**config.mk**
```make
export PLATFORM = asap7
export DESIGN_NAME = dmem_arbiter
export DESIGN_NICKNAME = d
export VERILOG_FILES = /design/src/rtl/riscv_mem_pkg.sv /design/src/rtl/dmem_arb_pick.sv /design/src/rtl/dmem_arbiter.sv
export SDC_FILE = /design/constraint.sdc
export NUM_CORES = 1
export LEC_CHECK = 0
export BUFFER_PORTS_ARGS = -buffer_cell BUFx2_ASAP7_75t_R
export CAP_MARGIN = 15
export CORE_MARGIN = 1
export CORE_UTILIZATION = 25
export CORNER = BC
export CTS_CLUSTER_SIZE = 30
export DETAILED_ROUTE_END_ITERATION = 12
export GPL_TIMING_DRIVEN = 0
export PLACE_DENSITY = 0.5
export SYNTH_ARGS = -nofsm -noshare
export SYNTH_HDL_FRONTEND = slang
export SYNTH_SLANG_ARGS = --single-unit
```
**constraint.sdc**
```tcl
# times in ps, capacitances in fF
create_clock -name clk -period 330 [get_ports clk]
set_input_delay 49.5 -clock clk [delete_from_list [all_inputs] [get_ports clk]]
set_output_delay 49.5 -clock clk [all_outputs]
set_load 1 [all_outputs]
```
**src/rtl/riscv_mem_pkg.sv**
```systemverilog
`default_nettype none
// ============================================================================
//  Module      : riscv_mem_pkg
//  Description : Shared definitions for the data-memory arbiter: default
//                address/data widths, the arbiter state encoding and a small
//                helper that maps a port index to its ownership state.
//  Contents    : DMEM_ADDR_W, DMEM_DATA_W, arb_state_e, own_state()
//  Revision    : 1.0  initial release
// ============================================================================
package riscv_mem_pkg;

    localparam int unsigned DMEM_ADDR_W = 10;
    localparam int unsigned DMEM_DATA_W = 32;

    typedef enum logic [1:0] {
        IDLE = 2'd0,
        OWN0 = 2'd1,
        OWN1 = 2'd2
    } arb_state_e;

    // Ownership state for the port that just took a locked access.
    function automatic arb_state_e own_state(input logic port1);
        return port1 ? OWN1 : OWN0;
    endfunction

endpackage : riscv_mem_pkg
`default_nettype wire

```
**src/rtl/dmem_arb_pick.sv**
```systemverilog
`default_nettype none
// ============================================================================
//  Module      : dmem_arb_pick
//  Description : Combinational two-way request picker. When both requests
//                are present, prio1_i selects the winner (0 = port 0,
//                1 = port 1). A lone request always wins; no request, no grant.
//  Ports       : req0_i, req1_i  - requests
//                prio1_i         - tie-break selector
//                gnt0_o, gnt1_o  - one-hot (or zero) grants
//  Revision    : 1.0  initial release
// ============================================================================
module dmem_arb_pick
    import riscv_mem_pkg::*;
(
    input  logic req0_i,
    input  logic req1_i,
    input  logic prio1_i,
    output logic gnt0_o,
    output logic gnt1_o
);

    assign gnt0_o = req0_i & ~(req1_i &  prio1_i);
    assign gnt1_o = req1_i & ~(req0_i & ~prio1_i);

endmodule : dmem_arb_pick
`default_nettype wire

```
**src/rtl/dmem_arbiter.sv**
```systemverilog
`default_nettype none
// ============================================================================
//  Module      : dmem_arbiter
//  Description : Two-port arbiter in front of a single-ported data memory
//                with combinational read. Port 0 is the CPU memory stage,
//                port 1 the loader/debug port. Grants are combinational in
//                the request cycle; load data is captured at the grant edge
//                and presented with a one-cycle rvalid pulse. A locked access
//                keeps ownership with the granting port (atomic RMW) until it
//                issues an unlocked access or drops valid.
//  Config      : DMEM_ARB_RR_EN - when defined, contention in IDLE is
//                resolved round-robin; otherwise port 0 has fixed priority.
//  Ports       : clk, rst (sync, active-high)
//                rq0_* / rq1_* - request ports (valid, write, lock, addr,
//                                wdata in; ready, rvalid, rdata out)
//                mem_*         - data memory strobes, address, data
//  Revision    : 1.0  initial release
// ============================================================================
module dmem_arbiter
    import riscv_mem_pkg::*;
#(
    parameter int unsigned ADDR_W = DMEM_ADDR_W,
    parameter int unsigned DATA_W = DMEM_DATA_W
) (
    input  logic              clk,
    input  logic              rst,

    input  logic              rq0_valid,
    input  logic              rq0_write,
    input  logic              rq0_lock,
    input  logic [ADDR_W-1:0] rq0_addr,
    input  logic [DATA_W-1:0] rq0_wdata,
    output logic              rq0_ready,
    output logic              rq0_rvalid,
    output logic [DATA_W-1:0] rq0_rdata,

    input  logic              rq1_valid,
    input  logic              rq1_write,
    input  logic              rq1_lock,
    input  logic [ADDR_W-1:0] rq1_addr,
    input  logic [DATA_W-1:0] rq1_wdata,
    output logic              rq1_ready,
    output logic              rq1_rvalid,
    output logic [DATA_W-1:0] rq1_rdata,

    output logic [ADDR_W-1:0] mem_addr,
    output logic [DATA_W-1:0] mem_wdata,
    output logic              mem_memwrite,
    output logic              mem_memread,
    input  logic [DATA_W-1:0] mem_rdata
);

    arb_state_e        state_q;
    arb_state_e        state_d;
    logic              rvalid0_q;
    logic              rvalid0_d;
    logic              rvalid1_q;
    logic              rvalid1_d;
    logic [DATA_W-1:0] rdata0_q;
    logic [DATA_W-1:0] rdata0_d;
    logic [DATA_W-1:0] rdata1_q;
    logic [DATA_W-1:0] rdata1_d;

    logic              pick0;
    logic              pick1;
    logic              prio1;
    logic              gnt0;
    logic              gnt1;

    // ------------------------------------------------------------------------
    // Tie-break source for the IDLE picker
    // ------------------------------------------------------------------------
`ifdef DMEM_ARB_RR_EN
    // rr_q = 1 means port 1 wins the next tie. It follows every grant,
    // including grants made while a port owns the memory.
    logic rr_q;
    logic rr_d;

    always_comb begin
        rr_d = rr_q;
        if (gnt0) begin
            rr_d = 1'b1;
        end else if (gnt1) begin
            rr_d = 1'b0;
        end
    end

    always_ff @(posedge clk) begin
        if (rst) begin
            rr_q <= 1'b0;
        end else begin
            rr_q <= rr_d;
        end
    end

    assign prio1 = rr_q;
`else
    assign prio1 = 1'b0;
`endif

    dmem_arb_pick u_pick (
        .req0_i  (rq0_valid),
        .req1_i  (rq1_valid),
        .prio1_i (prio1),
        .gnt0_o  (pick0),
        .gnt1_o  (pick1)
    );

    // ------------------------------------------------------------------------
    // Grant decode. Grants are suppressed while rst is high so nothing
    // reaches memory during reset even though the inputs may be active.
    // ------------------------------------------------------------------------
    always_comb begin
        gnt0 = 1'b0;
        gnt1 = 1'b0;
        if (!rst) begin
            case (state_q)
                IDLE: begin
                    gnt0 = pick0;
                    gnt1 = pick1;
                end
                OWN0:    gnt0 = rq0_valid;
                OWN1:    gnt1 = rq1_valid;
                default: ;
            endcase
        end
    end

    // ------------------------------------------------------------------------
    // Next state. An owning port keeps the memory only while it keeps
    // issuing locked accesses; an idle cycle or an unlocked access releases.
    // ------------------------------------------------------------------------
    always_comb begin
        state_d = state_q;
        case (state_q)
            IDLE: begin
                if ((gnt0 && rq0_lock) || (gnt1 && rq1_lock)) begin
                    state_d = own_state(gnt1);
                end
            end
            OWN0: begin
                if (!gnt0 || !rq0_lock) begin
                    state_d = IDLE;
                end
            end
            OWN1: begin
                if (!gnt1 || !rq1_lock) begin
                    state_d = IDLE;
                end
            end
            default: state_d = IDLE;
        endcase
    end

    // Read-data capture happens at the grant edge, only for loads.
    always_comb begin
        rvalid0_d = gnt0 & ~rq0_write;
        rvalid1_d = gnt1 & ~rq1_write;
        rdata0_d  = rvalid0_d ? mem_rdata : rdata0_q;
        rdata1_d  = rvalid1_d ? mem_rdata : rdata1_q;
    end

    always_ff @(posedge clk) begin
        if (rst) begin
            state_q   <= IDLE;
            rvalid0_q <= 1'b0;
            rvalid1_q <= 1'b0;
            rdata0_q  <= '0;
            rdata1_q  <= '0;
        end else begin
            state_q   <= state_d;
            rvalid0_q <= rvalid0_d;
            rvalid1_q <= rvalid1_d;
            rdata0_q  <= rdata0_d;
            rdata1_q  <= rdata1_d;
        end
    end

    // ------------------------------------------------------------------------
    // Outputs
    // ------------------------------------------------------------------------
    assign rq0_ready  = gnt0;
    assign rq1_ready  = gnt1;
    assign rq0_rvalid = rvalid0_q;
    assign rq1_rvalid = rvalid1_q;
    assign rq0_rdata  = rdata0_q;
    assign rq1_rdata  = rdata1_q;

    // Memory bus is zero when nothing is granted.
    assign mem_addr     = gnt0 ? rq0_addr  : (gnt1 ? rq1_addr  : '0);
    assign mem_wdata    = gnt0 ? rq0_wdata : (gnt1 ? rq1_wdata : '0);
    assign mem_memwrite = (gnt0 & rq0_write)  | (gnt1 & rq1_write);
    assign mem_memread  = (gnt0 & ~rq0_write) | (gnt1 & ~rq1_write);

endmodule : dmem_arbiter
`default_nettype wire

```
Word-level counts from Yosys, hierarchy flattened
Index checks and enable logic that the tools add are counted.
{"block": "word_totals", "wordCells": 45, "out_inout_bits": 112, "inputBits": 124, "reg_bits": 68}
{"block": "classes", "n_reduce_logical": 12, "n_eq_ne": 5, "muxes": 13, "bitwise": 10}
{"op": "$mux 32", "count": 2}
{"op": "$mux 10", "count": 2}
{"op": "$mux 2", "count": 4}
{"op": "$ne 2x2->1 const B", "count": 3}
{"op": "$pmux 2 s3", "count": 1}
{"op": "$and 1x1->1", "count": 5}
{"op": "$logic_not 1->1", "count": 4}
{"op": "$logic_or 1x1->1", "count": 3}
{"op": "$mux 1", "count": 3}
{"op": "$not 1->1", "count": 3}
{"op": "$reduce_and 3->1", "count": 1}
{"op": "$eq 2x1->1 const B", "count": 1}
{"op": "$eq 2x2->1 const B", "count": 1}
{"op": "$logic_and 1x1->1", "count": 2}
{"op": "$logic_not 2->1", "count": 1}
{"op": "$or 1x1->1", "count": 2}
{"op": "$pmux 1 s2", "count": 1}
{"op": "$reduce_or 2->1", "count": 1}

Logic depth before layout (Yosys ltp)
Gate-level depths: netlist of run 1.
{"block": "depth", "word_depth": 8, "mapped_depth": 5, "depth_no_buf": 3}

Cells and area by module
From an unflattened synthesis of run 1, not the netlist that was laid out.
{"block": "unflattened", "cells_unflattened": 503, "area_unflattened_um2": 57.606}
{"module": "dmem_arbiter", "n_inst": 1, "area_each_um2": 57.329, "cells_per_inst": 500}
{"module": "dmem_arb_pick", "n_inst": 1, "area_each_um2": 0.277, "cells_per_inst": 3}

Worst setup path before layout of run 1
Ideal clock, no wire load.
{"block": "synth_timing", "path_type": "input -> output", "from": "input port rq1_valid", "to": "output port mem_addr[0]", "arrival_time_ps": 146.4, "t_required_ps": 280.5, "slack_ps": 134.1, "n_path_buf": 1, "cell_stages": 4, "path_cell_list": "AND2x2 > AND3x1 > BUFx2 > AO32x1"}
{"block": "synth_via", "elab_chain_cells": 5}
{"item": "start, declared", "line": "dmem_arbiter.sv:37", "text": "input logic rq1_valid,"}
{"item": "$and 1x1->1", "line": "dmem_arb_pick.sv:23", "text": "assign gnt1_o = req1_i & ~(req0_i & ~prio1_i);"}
{"item": "$pmux 1 s2 *", "line": "dmem_arbiter.sv:117", "text": "case (state_q)"}
{"item": "$mux 1 *", "line": "dmem_arbiter.sv:116", "text": "if (!rst) begin"}
{"item": "$mux 10 * (2 in a row)", "line": "dmem_arbiter.sv:190", "text": "assign mem_addr = gnt0 ? rq0_addr : (gnt1 ? rq1_addr : '0);"}
{"item": "end, declared", "line": "dmem_arbiter.sv:46", "text": "output logic [ADDR_W-1:0] mem_addr,"}
Mark *: on every way between the ends. The rest lies on a longest branch, timed or not.

Worst setup path after layout of run 1
{"block": "layout_timing", "from": "register state_q[1]", "to": "output port mem_wdata[0]"}
{"block": "layout_via", "elab_chain_cells": 5, "word_cells_on_any_way": 10}
{"item": "start, declared", "line": "dmem_arbiter.sv:53", "text": "arb_state_e state_q;"}
{"item": "start signal, assigned", "line": "dmem_arbiter.sv:171", "text": "state_q <= state_d;"}
{"item": "$eq 2x2->1 (tied with other cells)", "line": "dmem_arbiter.sv:117"}
{"item": "$pmux 1 s2 / $reduce_or 2->1 (equally long branches)"}
{"item": "$mux 1 (on tied branches)", "line": "dmem_arbiter.sv:116, dmem_arbiter.sv:117"}
{"item": "$mux 32 / $mux 1 (equally long branches)", "line": "dmem_arbiter.sv:191, dmem_arbiter.sv:116"}
{"item": "$mux 32 *", "line": "dmem_arbiter.sv:191", "text": "assign mem_wdata = gnt0 ? rq0_wdata : (gnt1 ? rq1_wdata : '0);"}
{"item": "end, declared", "line": "dmem_arbiter.sv:47", "text": "output logic [DATA_W-1:0] mem_wdata,"}
Marks and branches as above.

==> out/metrics.cfg, run 1 <==
[floorplanning]
dieArea_um2=237
die_w_um=15.4
num_rows=49
io_pins=236
core_area_um2=176
initial_utilization_pct=25.4
die_h_um=15.4

[layout]
n_antenna_cell=0
area_delta_synth_final_pct=48.6
drive_gt1_share_pct=58.3
nets=728
multi_input_area_um2=19.2
layout_common_cells=BUFx2 (271), INVx1 (69), DFFHQNx1 (68)
fillers=956
final_cell_area_um2=66.6
regArea_um2=19.8
post_layout_nonfiller_instances=705
fin_util_pct=37.8
final_common_cell=BUFx2

[logic_synthesis]
synth_cells=358
synth.ff_latch_count=68
synth.net_count=482
yosysUniqueCellTypes=12
syn_area_um2=44.8
yosys_warnings=1
avgSynthCellArea_um2=0.125
ys_seq_area_share_pct=44.2

[timing]
max_freq_mhz=3600
min_period_ps=278
rsz0062_at_grt=false
setup_ws_ps=52.2
maxSlewViolCount=0
worst_pin_slew_ps=72.3
fin_crit_sh_pct=84.2
finClkSkew_ps=2.45
hold_viol=0
setup_viol=0
whs_ps=11.9
setup_tns_ps=0
relSlewSlack_pct=77.4

[clock_network]
numCtsBuffers=9
cts_buffer_depth=2
post_cts_resized=0
cts_tree=done
insertion_delay_ps=46
clk_pin_slew_ps=16
htreeDepth=3
cts-hold-fix-buffers=0
clock_tree.root_cell=BUFx4
cts_sinks=68
cts_setup_buffers=0

[route]
routed_via_density=6.57
drc_errors=0
vias=4634
ant_nets=0
wirelength_um=1580
drt_first_pass_iters=4
wl_per_cell_um=2.24
first_iter_violations=99

[pwr]
ir_drop_mv=2.55
total_power_mw=0.727
powerDensity_nw_per_um2=10900
p_leak_nw=42.4

[worst_setup_path]
cp-start-kind=register
cp_data_required_time_ps=281
critPathKind=register to output port
r2r_cells=4
r2r_slack_ps=143
arrival_ps=228
cp-end-kind=output port
path_max_fanout=10

[global_route]
gr-total-overflow=0
grt_use_total_pct=7.84
grt_pass1_wl_um=2370
grt_pass1_vias=4513
grt_max_degree=11

[flow_run]
drv_cap=0

[place]
postPlaceCellArea_um2=64.8
preCtsSetupSlack_ps=86.1
dp.cells=691
port_buffers=235
gp_congestion=0.577
hpwl_um=1260

[status]
outcome=completed

[hold_path]
whs_path_depth=2
hold_path.class=input port to register

==> synthesized netlist by cell type (all sizes together) <==
master	n	area [um2]
DFFHQN	68	19.8
AND2	4	0.350
AO21	65	5.69
NAND2	2	0.175
BUF	38	2.81
AO32	43	5.02
NOR2	1	0.0875
AOI211	1	0.175
AND3	4	0.350
INV	69	3.02
OA211	63	7.35
==> sequential cells by signal (all words and copies together) (netlist names) <==
signal and flops:
state_q 2, rq1_rvalid 1, rq1_rdata 32, rq0_rdata 32, rq0_rvalid 1
==> per-layer routing <==
layer	vias up	wire (um)	track usage (%)
M1	1786	-	-
M2	2305	570	15.8
M3	397	667	13.7
M4	146	210	5.46
M5	0	131	4.02
M6	0	0	0
M7	-	0	0
==> critical path, stage by stage (launching register included) <==
cell	delay, ps
DFFHQNx1	44
NAND2x1	27
AND3x1	42
BUFx2	28
AO32x1	24
BUFx2	15
==> where the power goes <==
part / internal, mW / switching [mW] / total, mW
Sequential: 0.328 / 0.00370 / 0.332
Combinational: 0.0832 / 0.0669 / 0.150
Clock: 0.137 / 0.108 / 0.245
==> logic make-up (layout without fill, tap and decap cells) <==
logic type             Yosys count  in the layout  synth area share (%)
buffers and inverters          107            356                  13.0
AOI/OAI and AO/OA              172            172                  40.6
DFF                             68             68                  44.2
and+or+nand+nor                 11             11                  2.15
==> worst paths after layout <==
kind,endpoint,from
setup / recovery,mem_wdata[0],state_q[1]
hold / removal,state_q[0],rq0_lock
setup reg to reg,rq1_rdata[18],state_q[1]
hold reg to reg,rq1_rdata[25],rq1_rdata[25]
==> layout make-up <==
type,count,area share (%)
Sequential cell,68,29.8
Multi-Input combinational cell,183,28.8
Timing Repair Buffer,235,25.7
Inverter,69,4.53
Tap cell,98,4.29
Buffer,38,4.22
Clock buffer,14,2.71
(Power assumes the default switching activity.)
==> inputs of run 2 (changes only) <==
==> constraint.sdc (replaced) <==
# times in ps, capacitances in fF
create_clock -name clk -period 270 [get_ports clk]
set_input_delay 40.5 -clock clk [delete_from_list [all_inputs] [get_ports clk]]
set_output_delay 40.5 -clock clk [all_outputs]
set_load 1 [all_outputs]
==> out/metrics.cfg, run 2 (synthesis gave the netlist of run 1 again) <==
[status]
outcome=completed

[route]
wirelength_um=1580  ; +0.13%
routed_via_density=6.58  ; +0.16%
drc_errors=0  ; unchanged
first_iter_violations=106  ; +7.1%
vias=4648  ; +0.30%
ant_nets=0  ; unchanged
wl_per_cell_um=2.24  ; about the same
drt_first_pass_iters=4  ; unchanged

[worst_setup_path]
r2r-start=state_q[1]
crit_path_top_delay_cell=DFFHQNx1
worst_path_most_repeated_cell=BUFx2
r2r_slack_ps=77  ; -66 ps
critPathKind=register to output port
critical_path.max_stage_delay_ps=47  ; +4 ps
path_delay_family=simple AND/OR/NAND/NOR gates
cp.buffers_inverters=2  ; unchanged
cp-start-kind=register
cp-end-kind=output port
cp_data_required_time_ps=230  ; -51 ps
reg2reg_to=rq1_rdata[18]
path_max_fanout=10  ; unchanged
path_cells=NAND2x2 > AND3x2 > BUFx2 > AO32x1 > BUFx2
crit_cells=5  ; unchanged
r2r_cells=4  ; unchanged
arrival_ps=215  ; -13 ps

[place]
hpwl_um=1260  ; unchanged
gp_congestion=0.577  ; unchanged
port_buffers=235  ; unchanged
preCtsSetupSlack_ps=44.1  ; -42.0 ps

[pwr]
internal_power_mw=0.670  ; +22%
ir_drop_mv=3.12  ; +22%
switchingPower_mw=0.218  ; +22%
seq_power_share_pct=45.6  ; about the same
p_sw_share_pct=24.6  ; about the same
powerDensity_nw_per_um2=13300  ; +22%
p_leak_nw=42.5  ; +0.32%
p_clk_share_pct=33.7  ; about the same
share_comb_of_total_power_pct=20.7  ; about the same

[timing]
setup_ws_ps=14.2  ; -38.0 ps
setup_tns_ps=0  ; unchanged
fin_crit_sh_pct=94.7
relSlewSlack_pct=77.2  ; -0.20 points
worst_pin_slew_ps=73.0  ; +0.645 ps
finClkSkew_ps=2.22  ; -0.231 ps
setup_viol=0  ; unchanged
maxSlewViolCount=0  ; unchanged
hold_viol=0  ; unchanged
min_period_ps=256
max_freq_mhz=3910
rsz0062_at_grt=false

[hold_path]
min_from=rq1_lock
min_to=state_q[1]
whs_path_depth=2  ; unchanged
hold_path.class=input port to register

[clock_network]
insertion_delay_ps=46  ; about the same
clock_tree.root_cell=BUFx4
cts_tree=done
cts_buffer_depth=2  ; unchanged
cts_sinks=68  ; unchanged
htreeDepth=3  ; unchanged
numCtsBuffers=9  ; unchanged
clk_pin_slew_ps=15  ; about the same

[floorplanning]
io_pins=236  ; unchanged
dieArea_um2=237  ; unchanged
initial_utilization_pct=25.4  ; unchanged
die_w_um=15.4  ; unchanged
core_area_um2=176  ; unchanged
num_rows=49  ; unchanged
die_h_um=15.4  ; unchanged

[layout]
area_delta_synth_final_pct=48.9
nets=729  ; +0.14%
final_common_cell=BUFx2
fin_util_pct=37.9  ; +0.083 points
drive_gt1_share_pct=58.7  ; +0.40 points
layout_common_cells=BUFx2 (272), INVx1 (69), DFFHQNx1 (68)
n_antenna_cell=0  ; unchanged

[global_route]
gr-total-overflow=0  ; unchanged
grt_pass1_wl_um=2370  ; unchanged
grt_pass1_vias=4513  ; unchanged
grt_use_total_pct=7.84  ; unchanged
grt_max_degree=11  ; unchanged

[flow_run]
drv_cap=0  ; unchanged

## run 2: power by group through the flow
stage	Sequential (mW)	Clock [mW]	Combinational, mW
finish	0.405	0.299	0.184
global route	0.406	0.316	0.193
CTS	0.405	0.305	0.185
detailed placement	0.419	0	0.185
global placement	0.419	0	0.184
floorplan	0.418	0	0.0929
## run 2: per-layer routing
metal | routed length, um | GRT usage, % | part of all wire [%]
M4 | 212 | 5.46 | 13
M6 | 0 | 0 | 0
M2 | 568 | 15.8 | 36
M3 | 667 | 13.7 | 42
M5 | 133 | 4.02 | 8.4
M7 | 0 | 0 | 0
## run 2: area by class of cell
cell class / instances / area (um2)
buffer: 38 / 2.81
multi-input combinational: 183 / 19.3
clock buffer: 14 / 1.81
sequential: 68 / 19.8
timing repair buffer: 236 / 17.2
tap: 98 / 2.86
fill: 958 / 110
inverter: 69 / 3.02
## run 2: how the worst max path moves through the flow
| stage | from | slack (ps) | endpoint |
|---|---|---|---|
| final | state_q[1] | 14 | mem_wdata[0] |
| after global routing | state_q[1] | 4 | mem_memread |
| after CTS | state_q[1] | 1 | mem_wdata[0] |
| after detailed placement | rq0_valid | 44 | mem_wdata[0] |
| after global placement | rq0_valid | 46 | mem_wdata[19] |
| after floorplan | state_q[1] | 90 | mem_addr[0] |
## run 2: repair_timing
item                       4_1_cts  5_1_grt
setup buffers                    0        0
hold buffers                     0        1
setup endpoints to repair        0       38
resized for setup                0        2
hold endpoints to repair         0        1
## run 2: stage by stage
step           cells  cell area, um2  hold WS (ps)  power [mW]
3_5_place_dp     691            64.8          50.4       0.603
4_1_cts          705            66.6          1.63       0.896
2_1_floorplan    358            44.8          40.5       0.511
3_3_place_gp     691            64.8          50.5       0.602
5_1_grt          706            66.8          2.04       0.915
6_report         706            66.8          5.95       0.889
==> inputs of run 3 (changes only) <==
--- a/config.mk
+++ b/config.mk
@@ -13,7 +13,7 @@
 export CTS_CLUSTER_SIZE = 30
 export DETAILED_ROUTE_END_ITERATION = 12
 export GPL_TIMING_DRIVEN = 0
-export PLACE_DENSITY = 0.5
+export PLACE_DENSITY = 0.52
 export SYNTH_ARGS = -nofsm -noshare
 export SYNTH_HDL_FRONTEND = slang
 export SYNTH_SLANG_ARGS = --single-unit
==> constraint.sdc (replaced) <==
# times in ps, capacitances in fF
create_clock -name clk -period 220 [get_ports clk]
set_input_delay 33 -clock clk [delete_from_list [all_inputs] [get_ports clk]]
set_output_delay 33 -clock clk [all_outputs]
set_load 1 [all_outputs]
==> out/metrics.cfg, run 3 (synthesis gave the netlist of run 1 again) <==
[layout]
area_delta_synth_final_pct=58.8
n_antenna_cell=0  ; unchanged
fin_util_pct=40.4  ; +2.5 points
final_cell_area_um2=71.2  ; +6.6%
drive_gt1_share_pct=61.6  ; +2.9 points
regArea_um2=19.8  ; unchanged
layout_common_cells=BUFx2 (267), INVx1 (69), DFFHQNx1 (68)
final_common_cell=BUFx2
post_layout_nonfiller_instances=749  ; +6.1%
multi_input_area_um2=19.6  ; +1.7%
nets=770  ; +5.6%
fillers=939  ; -2.0%

[clock_network]
cts_buffer_depth=2  ; unchanged
clk_pin_slew_ps=16  ; about the same
insertion_delay_ps=46  ; about the same
clock_tree.root_cell=BUFx4
cts_sinks=68  ; unchanged
htreeDepth=3  ; unchanged
numCtsBuffers=9  ; unchanged
cts_tree=done

[floorplanning]
num_rows=49  ; unchanged
dieArea_um2=237  ; unchanged
initial_utilization_pct=25.4  ; unchanged
core_area_um2=176  ; unchanged
die_h_um=15.4  ; unchanged
io_pins=236  ; unchanged
die_w_um=15.4  ; unchanged

[global_route]
grt_use_total_pct=8.16  ; +0.32 points
grt_max_degree=16  ; +5
grt_pass1_vias=4801  ; +6.4%
gr-total-overflow=0  ; unchanged
grt_pass1_wl_um=2480  ; +4.7%

[hold_path]
hold_path.class=input port to register
whs_path_depth=3  ; +1

[route]
wirelength_um=1630  ; +3.0%
ant_nets=0  ; unchanged
first_iter_violations=89  ; -16%
drt_first_pass_iters=4  ; unchanged
drc_errors=0  ; unchanged
wl_per_cell_um=2.18  ; -2.9%
vias=4802  ; +3.3%
routed_via_density=6.41  ; -2.6%

[timing]
min_period_ps=222
worst_pin_slew_ps=34.8  ; -38.1 ps
setup_ws_ps=-2.26  ; -16.5 ps
fin_crit_sh_pct=101
maxSlewViolCount=0  ; unchanged
rsz0062_at_grt=true
max_freq_mhz=4500
hold_viol=0  ; unchanged
setup_viol=14  ; +14
relSlewSlack_pct=89.1  ; +12 points
finClkSkew_ps=2.36  ; +0.141 ps

[place]
dp.cells=691  ; unchanged
port_buffers=235  ; unchanged
preCtsSetupSlack_ps=10.8  ; -33.3 ps
gp_congestion=0.567  ; -1.8%
postPlaceCellArea_um2=64.8  ; unchanged
hpwl_um=1270  ; +1.3%

[pwr]
switchingPower_mw=0.284  ; +30%
p_clk_share_pct=34.0  ; +0.3 points
total_power_mw=1.14  ; +28%
p_sw_share_pct=25.0  ; +0.39 points
internal_power_mw=0.854  ; +27%
share_comb_of_total_power_pct=22.3  ; +1.6 points
ir_drop_mv=4.63  ; +48%
powerDensity_nw_per_um2=16000  ; +20%
seq_power_share_pct=43.7  ; -1.9 points
p_leak_nw=46.5  ; +9.3%

[worst_setup_path]
arrival_ps=189  ; -26 ps
critPathKind=register to output port
cp-end-kind=output port
path_max_fanout=10  ; unchanged
cp-start-kind=register
cp_data_required_time_ps=187  ; -43 ps
r2r_cells=6  ; +2

[status]
outcome=complete, but fails checks
violations=setup timing

[flow_run]
drv_cap=0  ; unchanged

-- run 3: area by class of cell --
cell class / count / area share, %
inverter: 69 / 4.24
buffer: 37 / 4.24
clock inverter: 2 / 0.205
multi-input combinational: 183 / 27.5
sequential: 68 / 27.8
clock buffer: 14 / 2.60
tap: 98 / 4.01
timing repair buffer: 278 / 29.4
-- run 3: path summary, 6_finish.rpt --
path / startpoint / to / slack [ps]
worst max-delay path: state_q[1] / mem_wdata[6] / -2
worst min-delay path: rst / rq1_rdata[25] / 7
worst max register to register: state_q[1] / rq1_rdata[17] / 30
worst min register to register: rq1_rdata[25] / rq1_rdata[25] / 52
-- run 3: what timing repair did --
action	in CTS	in global routing
gates resized for setup	30	25
setup buffers	6	2
setup endpoints to repair	45	42
cloned	0	1
hold buffers	34	0
hold endpoints to repair	34	0
pin swaps	10	1
-- run 3: critical path: stages (launching register included) --
cell and delay [ps]:
DFFHQNx1 49, NAND2x2 13, AND3x4 27, BUFx6f 17, AO32x1 20, BUFx3 14
-- run 3: per-layer routing --
metal / share of wire (%) / routed length, um / GRT usage (%) / vias up
M1: - / - / - / 1872
M5: 6.5 / 106 / 3.20 / 0
M2: 36 / 582 / 16.2 / 2391
M6: 0 / 0 / 0 / 0
M7: 0 / 0 / 0 / -
M4: 12 / 200 / 5.33 / 152
M3: 46 / 742 / 15.5 / 387
-- run 3: through the flow --
stage,hold slack [ps],TNS [ps]
2_1_floorplan,33.0,0
3_5_place_dp,45.5,0
5_1_grt,3.70,-311
4_1_cts,4.86,-20.9
6_report,6.61,-11.1
3_3_place_gp,45.2,0
-- run 3: power groups by stage --
stage                     registers [mW]  clock network (mW)  logic, mW
after global placement             0.514                   0      0.225
after floorplan                    0.513                   0      0.114
final                              0.497               0.387      0.254
after global routing               0.498               0.409      0.266
after CTS                          0.497               0.394      0.250
after detailed placement           0.514                   0      0.227
